### src/rtl/uart_pkg.sv
// -----------------------------------------------------------------------------
// uart_pkg
// Shared definitions for the UART transmit path.
//   MODE_*      : frame-mode encodings understood by the transmitter
//   arb_state_e : state encoding of the transmit arbiter
// -----------------------------------------------------------------------------
package uart_pkg;

  localparam logic [1:0] MODE_8N1 = 2'b00;
  localparam logic [1:0] MODE_8E1 = 2'b01;
  localparam logic [1:0] MODE_8O1 = 2'b11;

  typedef enum logic [1:0] {
    S_IDLE   = 2'd0,
    S_LAUNCH = 2'd1,
    S_HOLD   = 2'd2,
    S_GAP    = 2'd3
  } arb_state_e;

endpackage

### src/rtl/uart_tx_arbiter_if.sv
// -----------------------------------------------------------------------------
// uart_tx_arbiter_if
// Bundles the requester handshake and the transmitter launch interface.
//   req_valid / req_data / req_mode / req_ready : producers -> arbiter
//   tx_data / tx_mode / tx_data_available       : arbiter -> transmitter
//   tx_busy                                     : transmitter -> arbiter
// Modports:
//   master : environment side (producers + transmitter)
//   slave  : the arbiter
// -----------------------------------------------------------------------------
interface uart_tx_arbiter_if #(
  parameter int N_REQ = 4
);

  logic [N_REQ-1:0]   req_valid;
  logic [8*N_REQ-1:0] req_data;
  logic [2*N_REQ-1:0] req_mode;
  logic [N_REQ-1:0]   req_ready;
  logic [7:0]         tx_data;
  logic [1:0]         tx_mode;
  logic               tx_data_available;
  logic               tx_busy;

  modport master (
    output req_valid, req_data, req_mode, tx_busy,
    input  req_ready, tx_data, tx_mode, tx_data_available
  );

  modport slave (
    input  req_valid, req_data, req_mode, tx_busy,
    output req_ready, tx_data, tx_mode, tx_data_available
  );

endinterface

### src/rtl/rr_pick.sv
// -----------------------------------------------------------------------------
// rr_pick
// Combinational round-robin selector. Searches the request vector starting
// at (i_last + 1) mod N, wrapping, and reports the first set index.
//   i_req   : request vector
//   i_last  : index granted last time
//   o_found : at least one request is set
//   o_idx   : selected index (0 when nothing is found)
// -----------------------------------------------------------------------------
module rr_pick #(
  parameter  int N = 4,
  localparam int W = $clog2(N)
) (
  input  logic [N-1:0] i_req,
  input  logic [W-1:0] i_last,
  output logic         o_found,
  output logic [W-1:0] o_idx
);

  logic [W-1:0] w_probe;

  // NOTE: every signal written in an always_comb gets a default at the top,
  // so no path leaves it unassigned and no latch is inferred.
  always_comb begin
    o_found = 1'b0;
    o_idx   = '0;
    w_probe = '0;
    // Offset k=N lands back on i_last itself, so the last winner is
    // considered only after everybody else.
    for (int k = 1; k <= N; k++) begin
      w_probe = W'((int'(i_last) + k) % N);
      if (!o_found && i_req[w_probe]) begin
        o_found = 1'b1;
        o_idx   = w_probe;
      end
    end
  end

endmodule

### src/rtl/uart_tx_arbiter.sv
// -----------------------------------------------------------------------------
// uart_tx_arbiter
// Shares one UART transmitter between N_REQ byte producers, round-robin.
// One byte + frame mode is accepted per grant; DATA/MODE are held stable
// from the grant until the transmitter drops BUSY.
// Ports:
//   i_clk         : clock, rising edge
//   i_rst         : synchronous active-high reset
//   bus           : requester handshake + transmitter launch (slave side)
//   o_grant_id    : index of the current or last granted requester
//   o_active      : high whenever the FSM is not idle
//   o_timeout_err : one-cycle pulse when a launch is abandoned
// -----------------------------------------------------------------------------
module uart_tx_arbiter
  import uart_pkg::*;
#(
  parameter  int N_REQ          = 4,
  parameter  int LAUNCH_TIMEOUT = 64,
  parameter  int GAP_CYCLES     = 0,
  localparam int GW             = $clog2(N_REQ)
) (
  input  logic            i_clk,
  input  logic            i_rst,
  uart_tx_arbiter_if.slave bus,
  output logic [GW-1:0]   o_grant_id,
  output logic            o_active,
  output logic            o_timeout_err
);

  localparam int TO_W = (LAUNCH_TIMEOUT > 2) ? $clog2(LAUNCH_TIMEOUT) : 1;
  localparam int GP_W = (GAP_CYCLES > 2) ? $clog2(GAP_CYCLES) : 1;

  localparam logic [TO_W-1:0] TO_LAST    = TO_W'(LAUNCH_TIMEOUT - 1);
  localparam logic [GP_W-1:0] GAP_LAST   = GP_W'(GAP_CYCLES - 1);
  // Reset pointer to the top index so requester 0 wins the first search.
  localparam logic [GW-1:0]   GRANT_INIT = GW'(N_REQ - 1);

  arb_state_e      r_state;
  logic [7:0]      r_tx_data;
  logic [1:0]      r_tx_mode;
  logic [GW-1:0]   r_grant_id;
  logic            r_timeout_err;
  logic [TO_W-1:0] r_to_cnt;
  logic [GP_W-1:0] r_gap_cnt;

  arb_state_e      w_state_next;
  logic [TO_W-1:0] w_to_cnt_next;
  logic [GP_W-1:0] w_gap_cnt_next;
  logic            w_timeout_next;
  logic            w_grant;
  logic            w_found;
  logic [GW-1:0]   w_sel;
  logic [N_REQ-1:0] w_ready;

  rr_pick #(.N(N_REQ)) u_rr_pick (
    .i_req   (bus.req_valid),
    .i_last  (r_grant_id),
    .o_found (w_found),
    .o_idx   (w_sel)
  );

  // Next-state and counter logic.
  always_comb begin
    w_state_next   = r_state;
    w_to_cnt_next  = r_to_cnt;
    w_gap_cnt_next = r_gap_cnt;
    w_timeout_next = 1'b0;
    w_grant        = 1'b0;

    unique case (r_state)
      S_IDLE: begin
        // A busy transmitter here is a foreign or leftover frame: wait it out.
        if (!bus.tx_busy && w_found) begin
          w_grant       = 1'b1;
          w_state_next  = S_LAUNCH;
          w_to_cnt_next = '0;
        end
      end
      S_LAUNCH: begin
        if (bus.tx_busy) begin
          w_state_next  = S_HOLD;
          w_to_cnt_next = '0;
        end else if (r_to_cnt == TO_LAST) begin
          // Abandon the byte; the pointer stays on this requester so the
          // next search starts after it.
          w_state_next   = S_IDLE;
          w_timeout_next = 1'b1;
          w_to_cnt_next  = '0;
        end else begin
          w_to_cnt_next = r_to_cnt + 1'b1;
        end
      end
      S_HOLD: begin
        if (!bus.tx_busy) begin
          if (GAP_CYCLES > 0) begin
            w_state_next   = S_GAP;
            w_gap_cnt_next = '0;
          end else begin
            w_state_next = S_IDLE;
          end
        end
      end
      S_GAP: begin
        if (r_gap_cnt == GAP_LAST) begin
          w_state_next   = S_IDLE;
          w_gap_cnt_next = '0;
        end else begin
          w_gap_cnt_next = r_gap_cnt + 1'b1;
        end
      end
      default: w_state_next = S_IDLE;
    endcase
  end

  // Accept pulse is combinational so the transfer completes in the idle cycle.
  always_comb begin
    w_ready = '0;
    if (w_grant) w_ready[w_sel] = 1'b1;
  end

  // NOTE: sequential state uses non-blocking assignments so every register
  // samples the pre-edge values, independent of statement order.
  always_ff @(posedge i_clk) begin
    if (i_rst) begin
      r_state       <= S_IDLE;
      r_tx_data     <= '0;
      r_tx_mode     <= MODE_8N1;
      r_grant_id    <= GRANT_INIT;
      r_timeout_err <= 1'b0;
      r_to_cnt      <= '0;
      r_gap_cnt     <= '0;
    end else begin
      r_state       <= w_state_next;
      r_timeout_err <= w_timeout_next;
      r_to_cnt      <= w_to_cnt_next;
      r_gap_cnt     <= w_gap_cnt_next;
      // DATA/MODE change only on a grant, which keeps them frozen for the
      // whole launch and hold phase.
      if (w_grant) begin
        r_tx_data  <= bus.req_data[{w_sel, 3'b000} +: 8];
        r_tx_mode  <= bus.req_mode[{w_sel, 1'b0} +: 2];
        r_grant_id <= w_sel;
      end
    end
  end

  assign bus.req_ready         = w_ready;
  assign bus.tx_data           = r_tx_data;
  assign bus.tx_mode           = r_tx_mode;
  assign bus.tx_data_available = (r_state == S_LAUNCH);
  assign o_grant_id            = r_grant_id;
  assign o_active              = (r_state != S_IDLE);
  assign o_timeout_err         = r_timeout_err;

endmodule

### src/flat_wrapper.sv
// flat-port wrapper written by rule: the top's interface ports become plain ports
module uart_tx_arbiter_flat import uart_pkg::*;
#(
  parameter  int N_REQ          = 4,
  parameter  int LAUNCH_TIMEOUT = 64,
  parameter  int GAP_CYCLES     = 0,
  localparam int GW             = $clog2(N_REQ)
)
  (i_clk, i_rst, o_grant_id, o_active, o_timeout_err, bus_req_valid, bus_req_data, bus_req_mode, bus_tx_busy, bus_req_ready, bus_tx_data, bus_tx_mode, bus_tx_data_available);
  uart_tx_arbiter_if #(.N_REQ(N_REQ)) bus_i ();
  input  logic i_clk;
  input  logic i_rst;
  output logic [GW-1:0] o_grant_id;
  output logic o_active;
  output logic o_timeout_err;
  input wire logic [$bits(bus_i.req_valid)-1:0] bus_req_valid;
  input wire logic [$bits(bus_i.req_data)-1:0] bus_req_data;
  input wire logic [$bits(bus_i.req_mode)-1:0] bus_req_mode;
  input wire logic [$bits(bus_i.tx_busy)-1:0] bus_tx_busy;
  output wire logic [$bits(bus_i.req_ready)-1:0] bus_req_ready;
  output wire logic [$bits(bus_i.tx_data)-1:0] bus_tx_data;
  output wire logic [$bits(bus_i.tx_mode)-1:0] bus_tx_mode;
  output wire logic [$bits(bus_i.tx_data_available)-1:0] bus_tx_data_available;
  assign bus_i.req_valid = bus_req_valid;
  assign bus_i.req_data = bus_req_data;
  assign bus_i.req_mode = bus_req_mode;
  assign bus_i.tx_busy = bus_tx_busy;
  assign bus_req_ready = bus_i.req_ready;
  assign bus_tx_data = bus_i.tx_data;
  assign bus_tx_mode = bus_i.tx_mode;
  assign bus_tx_data_available = bus_i.tx_data_available;
  uart_tx_arbiter #(.N_REQ(N_REQ), .LAUNCH_TIMEOUT(LAUNCH_TIMEOUT), .GAP_CYCLES(GAP_CYCLES)) u_core (.i_clk(i_clk), .i_rst(i_rst), .bus(bus_i), .o_grant_id(o_grant_id), .o_active(o_active), .o_timeout_err(o_timeout_err));
endmodule
### config.mk
export PLATFORM = asap7
export DESIGN_NAME = uart_tx_arbiter_flat
export DESIGN_NICKNAME = d
export VERILOG_FILES = /design/src/rtl/uart_pkg.sv /design/src/rtl/uart_tx_arbiter_if.sv /design/src/rtl/rr_pick.sv /design/src/rtl/uart_tx_arbiter.sv /design/src/flat_wrapper.sv
export SDC_FILE = /design/constraint.sdc
export NUM_CORES = 1
export LEC_CHECK = 0
export BUFFER_PORTS_ARGS = -buffer_cell BUFx2_ASAP7_75t_R
export CAP_MARGIN = 20
export CORE_MARGIN = 0.75
export CORE_UTILIZATION = 45
export CORNER = TC
export CTS_CLUSTER_DIAMETER = 25
export DETAILED_ROUTE_END_ITERATION = 10
export GPL_ROUTABILITY_DRIVEN = 0
export PLACE_DENSITY = 0.76
export SLEW_MARGIN = 10
export SYNTH_ARGS = -nofsm -noshare
export SYNTH_HDL_FRONTEND = slang
export SYNTH_SLANG_ARGS = --single-unit
### constraint.sdc
# times in ps, capacitances in fF
create_clock -name i_clk -period 240 [get_ports i_clk]
set_input_delay 48 -clock i_clk [delete_from_list [all_inputs] [get_ports i_clk]]
set_output_delay 48 -clock i_clk [all_outputs]
set_load 1 [all_outputs]
Word level (Yosys, flattened, before mapping)
Cells that the tools add are included.
- register bits after elaboration: 22
- latch bits: 0
- logic and storage cells: 78
- memories: 0
- bits of input ports: 47
- bits in read-only memories: 0
- bits in writable memories: 0
- equality and inequality tests: 8
- $lt $le $gt $ge: 6
- add/sub/neg operators: 6
- div/mod/pow operators: 0
- multiplexer cells: 33
- multipliers: 0
- shift operators: 2
- bitwise operators: 1
- reduce and logical (&&, ||, !) cells: 15
- operators with widths (cell ; number):
    $shiftx A32 B6 Y8 ; 1
    $mux W2 ; 9
    $mux W6 ; 3
    $lt A2 B3 Y1 const B ; 5
    $mux W1 ; 13
    $pmux W6 S2 ; 1
    $bmux W1 S2 ; 4
    $pmux W2 S4 ; 1
    $shiftx A8 B4 Y2 ; 1
    $add A6 B1 Y6 const B ; 1
    $eq A6 B6 Y1 const B ; 1
    $logic_and A1 B1 Y1 ; 5
    $add A2 B1 Y2 const B ; 2
    $add A2 B2 Y2 const B ; 2
    $eq A2 B2 Y1 const B ; 2
    $logic_not A1 Y1 ; 4
    $mux W4 ; 1
    $ne A2 B1 Y1 const B ; 2
    $reduce_and A4 Y1 ; 1
    $reduce_bool A2 Y1 ; 2
    $ne A3 B2 Y1 const B ; 1
    $reduce_or A3 Y1 ; 1
    $demux W1 S2 ; 1
    $eq A2 B1 Y1 const B ; 1
    other kinds (6) ; 6

Logic depth before layout (Yosys ltp)
Gate-level depths: netlist (run 1).
- word-level depth: 18
- mapped depth: 7

Cells and area by module
A second synthesis (run 1) with hierarchy kept.
- cell total of the unflattened synthesis: 207
- area, all modules: 22.861 µm²
- modules (own cells, without submodules) (module ; cells an instance ; sequential area each (µm²) ; times used ; area an instance (µm²)):
    uart_tx_arbiter ; 191 ; 6.415 ; 1 ; 21.564
    rr_pick ; 16 ; 0.000 ; 1 ; 1.298

Least setup slack after synthesis (run 1)
Ideal clock, no wire load.
- path type: register -> register
- start: register u_core.r_grant_id[1] (netlist: u_core.o_grant_id[1])
- end: register u_core.r_tx_data[4] (netlist: u_core.bus.tx_data[4])
- required time: 219.9 ps
- data arrival time: 255.1 ps
- setup time: 20.1 ps
- stages on the path, launching flop included: 7
- setup slack: -35.2 ps
- path through: DFFHQNx1 AND2x2 AO21x2 AOI221x1 BUFx6f AND3x1 AO222x2
- cells in the longest elaborated chain, start to end: 16
- ends and longest elaborated chain (what ; line ; text):
    start, declared ; uart_tx_arbiter.sv:41 ; logic [GW-1:0] r_grant_id;
    start signal, assigned ; uart_tx_arbiter.sv:142 ; r_grant_id <= w_sel;
    branches (longest 16 deep; another with $add A2 B1 Y2) ; - ;
    end signal, assigned ; uart_tx_arbiter.sv:140 ; r_tx_data <= bus.req_data[{w_sel, 3'b000} +: 8];
    end, declared ; uart_tx_arbiter.sv:39 ; logic [7:0] r_tx_data;
Several ways; the timed one is not identified. The select of a mux whose other input is x is not followed.
A chain may end at the register's enable or synchronous reset.

Worst setup path after layout (run 1)
- start: register u_core.r_grant_id[1] (netlist: u_core.o_grant_id[1])
- end: output bus_req_ready[2]
- cells in the longest elaborated chain, start to end: 18
- ends and longest elaborated chain (what ; line ; text):
    $add A2 B1 Y2 ; rr_pick.sv:31 ; w_probe = W'((int'(i_last) + k) % N);
    $bmux W1 S2 ; rr_pick.sv:32 ; if (!o_found && i_req[w_probe]) begin
    $mux W1 (not written as such) ; rr_pick.sv:32 ;
    $mux W1 ; rr_pick.sv:32 ;
    $logic_not A1 Y1 ; rr_pick.sv:32 ;
    $logic_and A1 B1 Y1 ; rr_pick.sv:32 ;
    $mux W1 ; rr_pick.sv:32 ;
    $logic_not A1 Y1 ; rr_pick.sv:32 ;
    [2 not listed] ; - ;
    $logic_not A1 Y1 ; rr_pick.sv:32 ;
    $logic_and A1 B1 Y1 ; rr_pick.sv:32 ;
    $mux W2 ; rr_pick.sv:32 ;
    $lt A2 B3 Y1 (not written as such) / $ge A2 B1 Y1 (equally long branches) ; uart_tx_arbiter.sv:118 ; if (w_grant) w_ready[w_sel] = 1'b1;
    $logic_and A1 B1 Y1 (not written as such) ; uart_tx_arbiter.sv:118 ;
    $mux W1 (not written as such) ; uart_tx_arbiter.sv:118 ;
    $demux W1 S2 ; uart_tx_arbiter.sv:118 ;
    $mux W4 (*) ; uart_tx_arbiter.sv:118 ;
    end, declared ; flat_wrapper.sv:20 ; output wire logic [$bits(bus_i.req_ready)-1:0] bus_req_ready;
Mark *: on every way between the ends. The rest lies on a longest branch, timed or not. The select of a mux whose other input is x is not followed.

==> flow_summary.ini, run 1 <==
[clocking]
cts_tree = done
cts.path.max_buffers = 2
cts_root_buf = BUFx2
cts.clk_slew.worst_paths_ps = 44
cts_max_level = 1
clock_sinks = 22
cts_buffers = 3
clk_latency_ps = 51

[global_routing]
busiest_layer = M2
grt_use_m3 = 0.157
overflow = 0
grt_max_degree = 15
grt_pass1_vias = 2044
gr-usage-m2 = 0.191
grt_usage = 0.0850
grt.m4_usage = 0.0225
grt_pass1_wl_um = 832

[drt]
ant_nets = 0
drc = 0
num_vias = 2077
m2_length_um = 195
vias_per_cell = 6.16
wl_per_cell_um = 1.49
route.m4.wl_um = 48
wl_m3_um = 224
routed_wl_um = 502
firstDrtPassIters = 3
drt_iter0_drc = 54

[finish]
final_nets = 335
fillers = 260
multi_input_comb_area_um2 = 14.2
drive_above_1_share = 0.571
area_delta_synth_final_pct = 41.4
regArea_um2 = 6.43
diodes = 0

[run_status]
status = finished, violations left
violations = negative setup slack

[sta]
hold_viol = 0
slew-limit-headroom = 0.834
max_slew.worst_pin.slew_ps = 53.1
setup_violations = 16
fmax_mhz = 3070
rsz0062_at_grt = yes
fin_skew_ps = 6.40
finalMaxSlewViolations = 0
fin_tns_setup_ps = -894
fin_crit_ps = 326
timing.final.ws_setup_ps = -86.0
post-route-period-util = 1.36

[yosys]
ys.flop_type = DFFHQNx1
synth-seq-area-share = 0.287
syn-cell-area_um2 = 22.4
ys_types = 32
post-synth-top-count-cell = AND2x2
synthArstFlopShare = 0
syn_avg_cell_area_um2 = 0.113
ys_top_cells_by_count = 28 x AND2x2, 24 x INVx1, 22 x DFFHQNx1, 21 x AO21x1, 14 x AND3x1
ys_top_cells_by_area = DFFHQNx1 29%, AND2x2 11%, AO21x1 8.2%
synth_fp_nets = 245
postSynthCellCount = 198
synth_area_leader_cell = DFFHQNx1
yosysWarnings = 1
ys_seq_elements = 22
synth_top_area_frac = 0.287

[die]
start_util = 0.472
coreArea_um2 = 47.4
die_area_um2 = 73.1
pin_count = 66
num_rows = 25
die_y_um = 8.55
die_x_um = 8.55

[power]
leakagePower_nw = 30.4
peakVddDrop_mv = 2.56
power_density_nw_per_um2 = 9990

[worst_setup_path]
cpPeakStageDelay_ps = 82
critPathLaunchType = register
critPathRequiredTime_ps = 192
worst_path_max_delay_cell = DFFHQNx2
crit_type = reg -> out
crit_chain = AND2x2, AO21x2, AOI221x1, BUFx6f, AND3x1, BUFx3
crit_arrival_ps = 278
cpLargestDelayFamily = flip-flops
cp-end-kind = output port
critPathBufInv = 2
crit_fanout = 6

[place]
hpwl_um = 393
post-place-ws_ps = -39.5
io_buffers = 65

[flow_run]
maxCapViolCount = 0

[min_path]
hp-class = in -> reg
[cell families after synthesis]
kind of cell	count (synthesis)	share of synthesized area
buffers and inverters	37	0.0984
and+or+nand+nor	84	0.345
DFF	22	0.287
AOI/OAI and AO/OA	55	0.270
[area by class of cell]
type,instances,area share
tap,50,0.0461
multi-input combinational,139,0.450
timing repair buffer,95,0.251
clock buffer,3,0.00691
clock inverter,1,0.00230
sequential,22,0.203
inverter,27,0.0401
[layout by cell type, fill, tap and decap left out, drive strengths merged]
master,synthesis,layout
AND2,30,30
AND3,14,14
AND4,4,4
AO21,22,22
AO22,1,1
AO221,2,2
AO222,4,4
AO32,2,2
AOI21,4,4
AOI221,1,1
BUF,10,98
DFFHQN,22,22
INV,27,28
NAND2,11,11
NOR2,9,9
OA21,12,12
OA211,5,5
OAI21,2,2
OR2,1,1
OR3,10,10
OR4,4,4
OR5,1,1
[worst paths after layout]
check	startpoint	end	slack, ps	cells past startpoint
setup / recovery	u_core.o_grant_id[1]$_SDFFE_PP1P_	bus_req_ready[2]	-86	6
hold / removal	bus_req_data[24]	u_core.bus.tx_data[0]$_SDFFE_PP0P_	30	3
setup reg to reg	u_core.o_grant_id[1]$_SDFFE_PP1P_	u_core.bus.tx_data[0]$_SDFFE_PP0P_	-65	9
hold reg to reg	u_core.r_to_cnt[2]$_SDFFE_PP0P_	u_core.r_to_cnt[2]$_SDFFE_PP0P_	72	2
[per-layer routing]
| layer | vias up | part of all wire |
|---|---|---|
| M1 | 860 | - |
| M6 | 0 | 0 |
| M2 | 1039 | 0.39 |
| M5 | 0 | 0.068 |
| M4 | 35 | 0.096 |
| M3 | 143 | 0.45 |
| M7 | - | 0 |
[power by group]
group | leakage, nW | switching (mW) | internal, mW
combinational | 25.2 | 0.0576 | 0.0825
sequential | 4.94 | 0.00524 | 0.120
clock | 0.281 | 0.0363 | 0.0148
total | 30.4 | 0.0991 | 0.217
[tightest hold or removal path: stages]
cell	delay (ps)
BUFx2	15
AND3x1	14
AO221x1	21
[repair_timing]
item                                    in CTS  in global routing
pin swaps                                   12                  6
hold buffers                                 0                  0
endpoints found under the setup margin      16                 18
resized for setup                           10                 10
endpoints found under the hold margin        0                  0
setup buffers                               11                  6
[registers in the layout, indices dropped and copies added (netlist names)]
name / flops
u_core.bus.tx_data: 8
u_core.r_to_cnt: 6
u_core.bus.tx_mode: 2
u_core.o_grant_id: 2
u_core.r_state: 2
u_core.o_timeout_err: 1
u_core.r_gap_cnt: 1
[through the flow]
stage	cell area (um^2)	utilization	std cells	power (mW)	hold WS [ps]
2_1_floorplan	22.8	-	198	0.215	69.5
3_3_place_gp	29.9	0.630	322	0.253	72.6
3_5_place_dp	29.9	0.630	322	0.254	72.9
4_1_cts	31.2	0.658	335	0.311	29.3
5_1_grt	31.7	0.668	337	0.327	28.8
6_report	31.7	0.668	337	0.316	29.7
(Power assumes the default switching activity.)
==> inputs of run 2 (changes only) <==
--- a/config.mk
+++ b/config.mk
@@ -7,13 +7,16 @@
 export LEC_CHECK = 0
 export BUFFER_PORTS_ARGS = -buffer_cell BUFx2_ASAP7_75t_R
 export CAP_MARGIN = 20
-export CORE_MARGIN = 0.75
-export CORE_UTILIZATION = 45
+export CELL_PAD_IN_SITES_DETAIL_PLACEMENT = 1
+export CELL_PAD_IN_SITES_GLOBAL_PLACEMENT = 1
+export CORE_MARGIN = 1
+export CORE_UTILIZATION = 34
 export CORNER = TC
 export CTS_CLUSTER_DIAMETER = 25
 export DETAILED_ROUTE_END_ITERATION = 10
 export GPL_ROUTABILITY_DRIVEN = 0
-export PLACE_DENSITY = 0.76
+export PLACE_DENSITY = 0.77
+export RECOVER_POWER = 25
 export SLEW_MARGIN = 10
 export SYNTH_ARGS = -nofsm -noshare
 export SYNTH_HDL_FRONTEND = slang
==> run 2 against run 1 <==
The flow still finishes with violations (negative setup slack). Maximum frequency increased by 1.1%. Utilization decreased by 14 points. Sequential share of layout area decreased by 0.95 points. Register-to-register slack improved by 5 ps. Global-route usage decreased by 1.0 points. Non-clock buffer count increased by 7. Worst hold slack got worse by 1.5 ps. Clock power about the same. Highest routed layer unchanged.
==> flow_summary.ini, run 2 (synthesis gave the netlist of run 1 again) <==
[worst_setup_path]
cp-endpoint = bus_req_ready[3]
crit_fanout = 4
worst_path_max_delay_cell = DFFHQNx2
critPathBufInv = 2
critPathLaunchType = register
crit_type = reg -> out
rrSetupSlack_ps = -59
startpoint = u_core.o_grant_id[1]$_SDFFE_PP1P_
rr_endpoint = u_core.bus.tx_mode[0]$_SDFFE_PP0P_
cpPeakStageDelay_ps = 78
cp-end-kind = output port
critPathRequiredTime_ps = 192
crit_arrival_ps = 275
cpMostUsedCell = BUFx3
crit_cells = 5
reg2reg_from = u_core.o_grant_id[1]$_SDFFE_PP1P_
ff2ff_path_depth = 9
cpLargestDelayFamily = flip-flops
crit_chain = BUFx3, OR3x1, AOI21x1, AND3x2, BUFx3

[clocking]
ctsHoldBuffers = 0
clock_sinks = 22
clk_latency_ps = 50
cts_root_buf = BUFx2
cts_buffers = 3
cts_tree = done
cts.path.max_buffers = 2
cts.clk_slew.worst_paths_ps = 42
cts_max_level = 1

[power]
leakagePower_nw = 33.0
peakVddDrop_mv = 2.48
power_density_nw_per_um2 = 9880

[finish]
fillers = 494
fin_cells = 352
diodes = 0
area_delta_synth_final_pct = 48.4
largest_reg_flops = 8
layout_common_cells = 64 x BUFx2, 29 x BUFx3, 22 x INVx1
final_common_cell = BUFx2
drive_above_1_share = 0.582
final_nets = 342

[sta]
slew-limit-headroom = 0.844
max_slew.worst_pin.slew_ps = 49.9
timing.final.ws_setup_ps = -82.5
hold_viol = 0
post-route-period-util = 1.34
holdWs_ps = 28.2
fin_skew_ps = 4.51
fmax_mhz = 3100
fin_crit_ps = 323
rsz0062_at_grt = yes
finalMaxSlewViolations = 0
setup_violations = 16
fin_tns_setup_ps = -944

[global_routing]
grt_usage = 0.0745
grt_pass1_wl_um = 980
grt_pass1_vias = 2156
overflow = 0
grt_max_degree = 15

[drt]
wl_per_cell_um = 1.78
route.m4.wl_um = 53
ant_nets = 0
m2_length_um = 231
vias_per_cell = 6.01
firstDrtPassIters = 4
routed_wl_um = 626
drt_iter0_drc = 31
num_vias = 2115
drc = 0
wl_m3_um = 311

[place]
hpwl_um = 494
io_buffers = 65
place_inst = 333
post-place-ws_ps = -41.1

[flow_run]
maxCapViolCount = 0

[run_status]
violations = negative setup slack
status = finished, violations left

[die]
die_x_um = 10.1
die_area_um2 = 102
die_y_um = 10.1
start_util = 0.355
pin_count = 66
coreArea_um2 = 63.0
num_rows = 29

[min_path]
hp-class = in -> reg
[run 2: power breakdown]
part           internal, mW  leakage [nW]  total (mW)  switching [mW]
combinational        0.0898          27.8       0.152          0.0622
clock                0.0148         0.281      0.0512          0.0364
sequential            0.120          4.94       0.125         0.00507
[run 2: tightest hold or removal path, cell delays in order]
cell and delay (ps):
BUFx2 15, AND3x1 14, AO221x1 21
[run 2: through the flow]
| stage | area, um^2 | utilization | total power [mW] |
|---|---|---|---|
| 2_1_floorplan | 22.8 | - | 0.215 |
| 3_3_place_gp | 30.4 | 0.482 | 0.257 |
| 3_5_place_dp | 30.4 | 0.482 | 0.258 |
| 4_1_cts | 32.1 | 0.509 | 0.319 |
| 5_1_grt | 33.2 | 0.527 | 0.339 |
| 6_report | 33.2 | 0.527 | 0.328 |
[run 2: worst min path at each step]
stage | from | endpoint | slack, ps | cells past startpoint
finish | bus_req_data[24] | u_core.bus.tx_data[0]$_SDFFE_PP0P_ | 28 | 3
global route | bus_req_data[24] | u_core.bus.tx_data[0]$_SDFFE_PP0P_ | 28 | 3
CTS | bus_req_data[24] | u_core.bus.tx_data[0]$_SDFFE_PP0P_ | 29 | 3
detailed placement | u_core.r_to_cnt[5]$_SDFFE_PP0P_ | u_core.o_timeout_err$_SDFF_PP0_ | 74 | 2
global placement | u_core.r_to_cnt[5]$_SDFFE_PP0P_ | u_core.o_timeout_err$_SDFF_PP0_ | 73 | 2
floorplan | u_core.r_to_cnt[5]$_SDFFE_PP0P_ | u_core.o_timeout_err$_SDFF_PP0_ | 69 | 2
[run 2: metal layers]
layer / track usage / share of wire
M2: 0.155 / 0.37
M3: 0.158 / 0.50
M6: 0 / 0
M5: 0.0245 / 0.046
M4: 0.0215 / 0.085
M7: 0 / 0
[run 2: final cells by class]
type / count / area (um^2) / share of cell area
multi-input cells: 139 / 14.7 / 0.443
repair buffers: 102 / 8.81 / 0.265
flip-flops and latches: 22 / 6.43 / 0.194
well taps: 58 / 1.69 / 0.0509
inverters: 27 / 1.28 / 0.0386
clock buffers: 3 / 0.219 / 0.00658
clock inverters: 1 / 0.0729 / 0.00219
[run 2: timing repair]
| item | CTS | global route |
|---|---|---|
| endpoints found under the setup margin | 16 | 17 |
| setup buffers | 8 | 8 |
| pin swaps | 18 | 5 |
| gates resized for setup | 22 | 6 |
| gates cloned | 0 | 1 |
==> inputs of run 3 (changes only) <==
--- a/config.mk
+++ b/config.mk
@@ -10,12 +10,12 @@
 export CELL_PAD_IN_SITES_DETAIL_PLACEMENT = 1
 export CELL_PAD_IN_SITES_GLOBAL_PLACEMENT = 1
 export CORE_MARGIN = 1
-export CORE_UTILIZATION = 34
+export CORE_UTILIZATION = 30
 export CORNER = TC
 export CTS_CLUSTER_DIAMETER = 25
 export DETAILED_ROUTE_END_ITERATION = 10
 export GPL_ROUTABILITY_DRIVEN = 0
-export PLACE_DENSITY = 0.77
+export PLACE_DENSITY = 0.7
 export RECOVER_POWER = 25
 export SLEW_MARGIN = 10
 export SYNTH_ARGS = -nofsm -noshare
==> run 3 against run 2 <==
The run still ends with negative setup slack unresolved. Sequential share of layout area about the same. Non-clock buffer count unchanged. Via count decreased by 1.7%. Cell count increased by 1.1%. Power decreased by 1.1%. Critical endpoint unchanged. Largest cell class unchanged. Highest routed layer unchanged.
==> flow_summary.ini, run 3 (synthesis gave the netlist of run 1 again) <==
[worst_setup_path]
crit_chain = BUFx3, INVx3, AO21x2, AO221x2, AND3x4, BUFx6f
critPathRequiredTime_ps = 192
cp-end-kind = output port
crit_arrival_ps = 265
worst_path_max_delay_cell = DFFHQNx1
cpPeakStageDelay_ps = 65
rrSetupSlack_ps = -48
crit_fanout = 4
critPathLaunchType = register
crit_type = reg -> out

[flow_run]
maxCapViolCount = 0

[finish]
drive_above_1_share = 0.578
diodes = 0
fin_area_um2 = 33.1
layout_common_cells = 62 x BUFx2, 35 x BUFx3, 23 x INVx1
area_delta_synth_final_pct = 47.8
largest_reg_flops = 8
fin_cells = 356
final_common_cell = BUFx2
final_nets = 342
fin_util = 0.460

[clocking]
ctsHoldBuffers = 0
cts.path.max_buffers = 2
clk_latency_ps = 51
cts_root_buf = BUFx2
cts_buffers = 3
cts_max_level = 1
clock_sinks = 22
cts_tree = done
cts.clk_slew.worst_paths_ps = 43

[drt]
wl_m3_um = 278
drc = 0
m2_length_um = 248
vias_per_cell = 5.84
firstDrtPassIters = 3
num_vias = 2080
ant_nets = 0
route.m4.wl_um = 46
drt_iter0_drc = 29
routed_wl_um = 609
wl_per_cell_um = 1.71

[sta]
rsz0062_at_grt = yes
slew-limit-headroom = 0.842
post-route-period-util = 1.30
hold_viol = 0
holdWs_ps = 29.4
fin_crit_ps = 313
max_slew.worst_pin.slew_ps = 50.6
finalMaxSlewViolations = 0
setup_violations = 15
fin_skew_ps = 5.39
fmax_mhz = 3200
timing.final.ws_setup_ps = -72.9

[die]
die_y_um = 10.6
die_area_um2 = 113
die_x_um = 10.6
start_util = 0.311
coreArea_um2 = 71.9
num_rows = 31
pin_count = 66

[place]
io_buffers = 65
placed_cell_area_um2 = 30.3
place_inst = 336
hpwl_um = 487

[global_routing]
busiest_layer = M2
overflow = 0
gr-usage-m2 = 0.147
grt_max_degree = 15
grt.m4_usage = 0.0202
grt_pass1_vias = 2080
grt_use_m3 = 0.125
grt_pass1_wl_um = 945
grt_usage = 0.0653

[power]
power_density_nw_per_um2 = 9810
leakagePower_nw = 32.5
peakVddDrop_mv = 2.65
report.power.total_mw = 0.325

[run_status]
status = finished, violations left
violations = negative setup slack

[min_path]
hp-class = in -> reg
[run 3: cell count changes in the layout (fill, tap and decap cells not counted)]
| cell | delta |
|---|---|
| AO21x1 | -1 |
| AND3x2 | -1 |
| AND2x2 | +3 |
| AND2x4 | -3 |
| BUFx2 | -2 |
| BUFx6f | -3 |
| AO21x2 | +1 |
| DFFHQNx2 | -1 |
| DFFHQNx1 | +1 |
| AND3x4 | +1 |
| BUFx3 | +6 |
| BUFx4 | -1 |
| INVx2 | -1 |
| INVx1 | +1 |
[run 3: power breakdown]
part	total, mW	switching, mW	internal [mW]	leakage, nW
clock	0.0516	0.0368	0.0148	0.281
sequential	0.124	0.00460	0.120	4.89
combinational	0.149	0.0613	0.0874	27.3
[run 3: final cells by class]
class	count	area, um^2
clock buffer	3	0.219
clock inverter	1	0.0729
fill	513	38.8
inverter	27	1.27
multi-input combinational	139	14.7
sequential	22	6.42
tap	62	1.81
timing repair buffer	102	8.65
[run 3: worst max-delay path: cells and delay by family, from the launching register on]
kind	cells	cell delay [ps]
buffers and inverters	3	51
AND/OR/NAND/NOR	1	29
flip-flops	1	65
AO/OA/AOI/OAI	2	67
[run 3: timing repair]
item / CTS / global route
setup buffers: 10 / 7
pin swaps: 12 / 4
hold endpoints to repair: 0 / 0
endpoints found under the setup margin: 15 / 18
gates resized for setup: 22 / 7
[run 3: metrics by stage]
step | worst slack, ps | setup TNS, ps
after floorplan | -30.3 | -361
after global placement | -37.6 | -489
after detailed placement | -39.8 | -509
after CTS | -73.1 | -710
after global routing | -80.5 | -830
final | -72.9 | -706
[run 3: layer usage]
layer | up-vias | share of wire
M6 | 0 | 0
M7 | - | 0
M5 | 0 | 0.057
M2 | 1075 | 0.41
M4 | 33 | 0.076
M3 | 98 | 0.46
M1 | 874 | -
[run 3: worst paths after layout]
| check | to | start | cells past startpoint |
|---|---|---|---|
| setup / recovery | bus_req_ready[3] | u_core.o_grant_id[1]$_SDFFE_PP1P_ | 6 |
| hold / removal | u_core.bus.tx_data[0]$_SDFFE_PP0P_ | bus_req_data[24] | 3 |
| setup reg to reg | u_core.bus.tx_data[4]$_SDFFE_PP0P_ | u_core.o_grant_id[1]$_SDFFE_PP1P_ | 9 |
| hold reg to reg | u_core.o_timeout_err$_SDFF_PP0_ | u_core.r_to_cnt[5]$_SDFFE_PP0P_ | 2 |
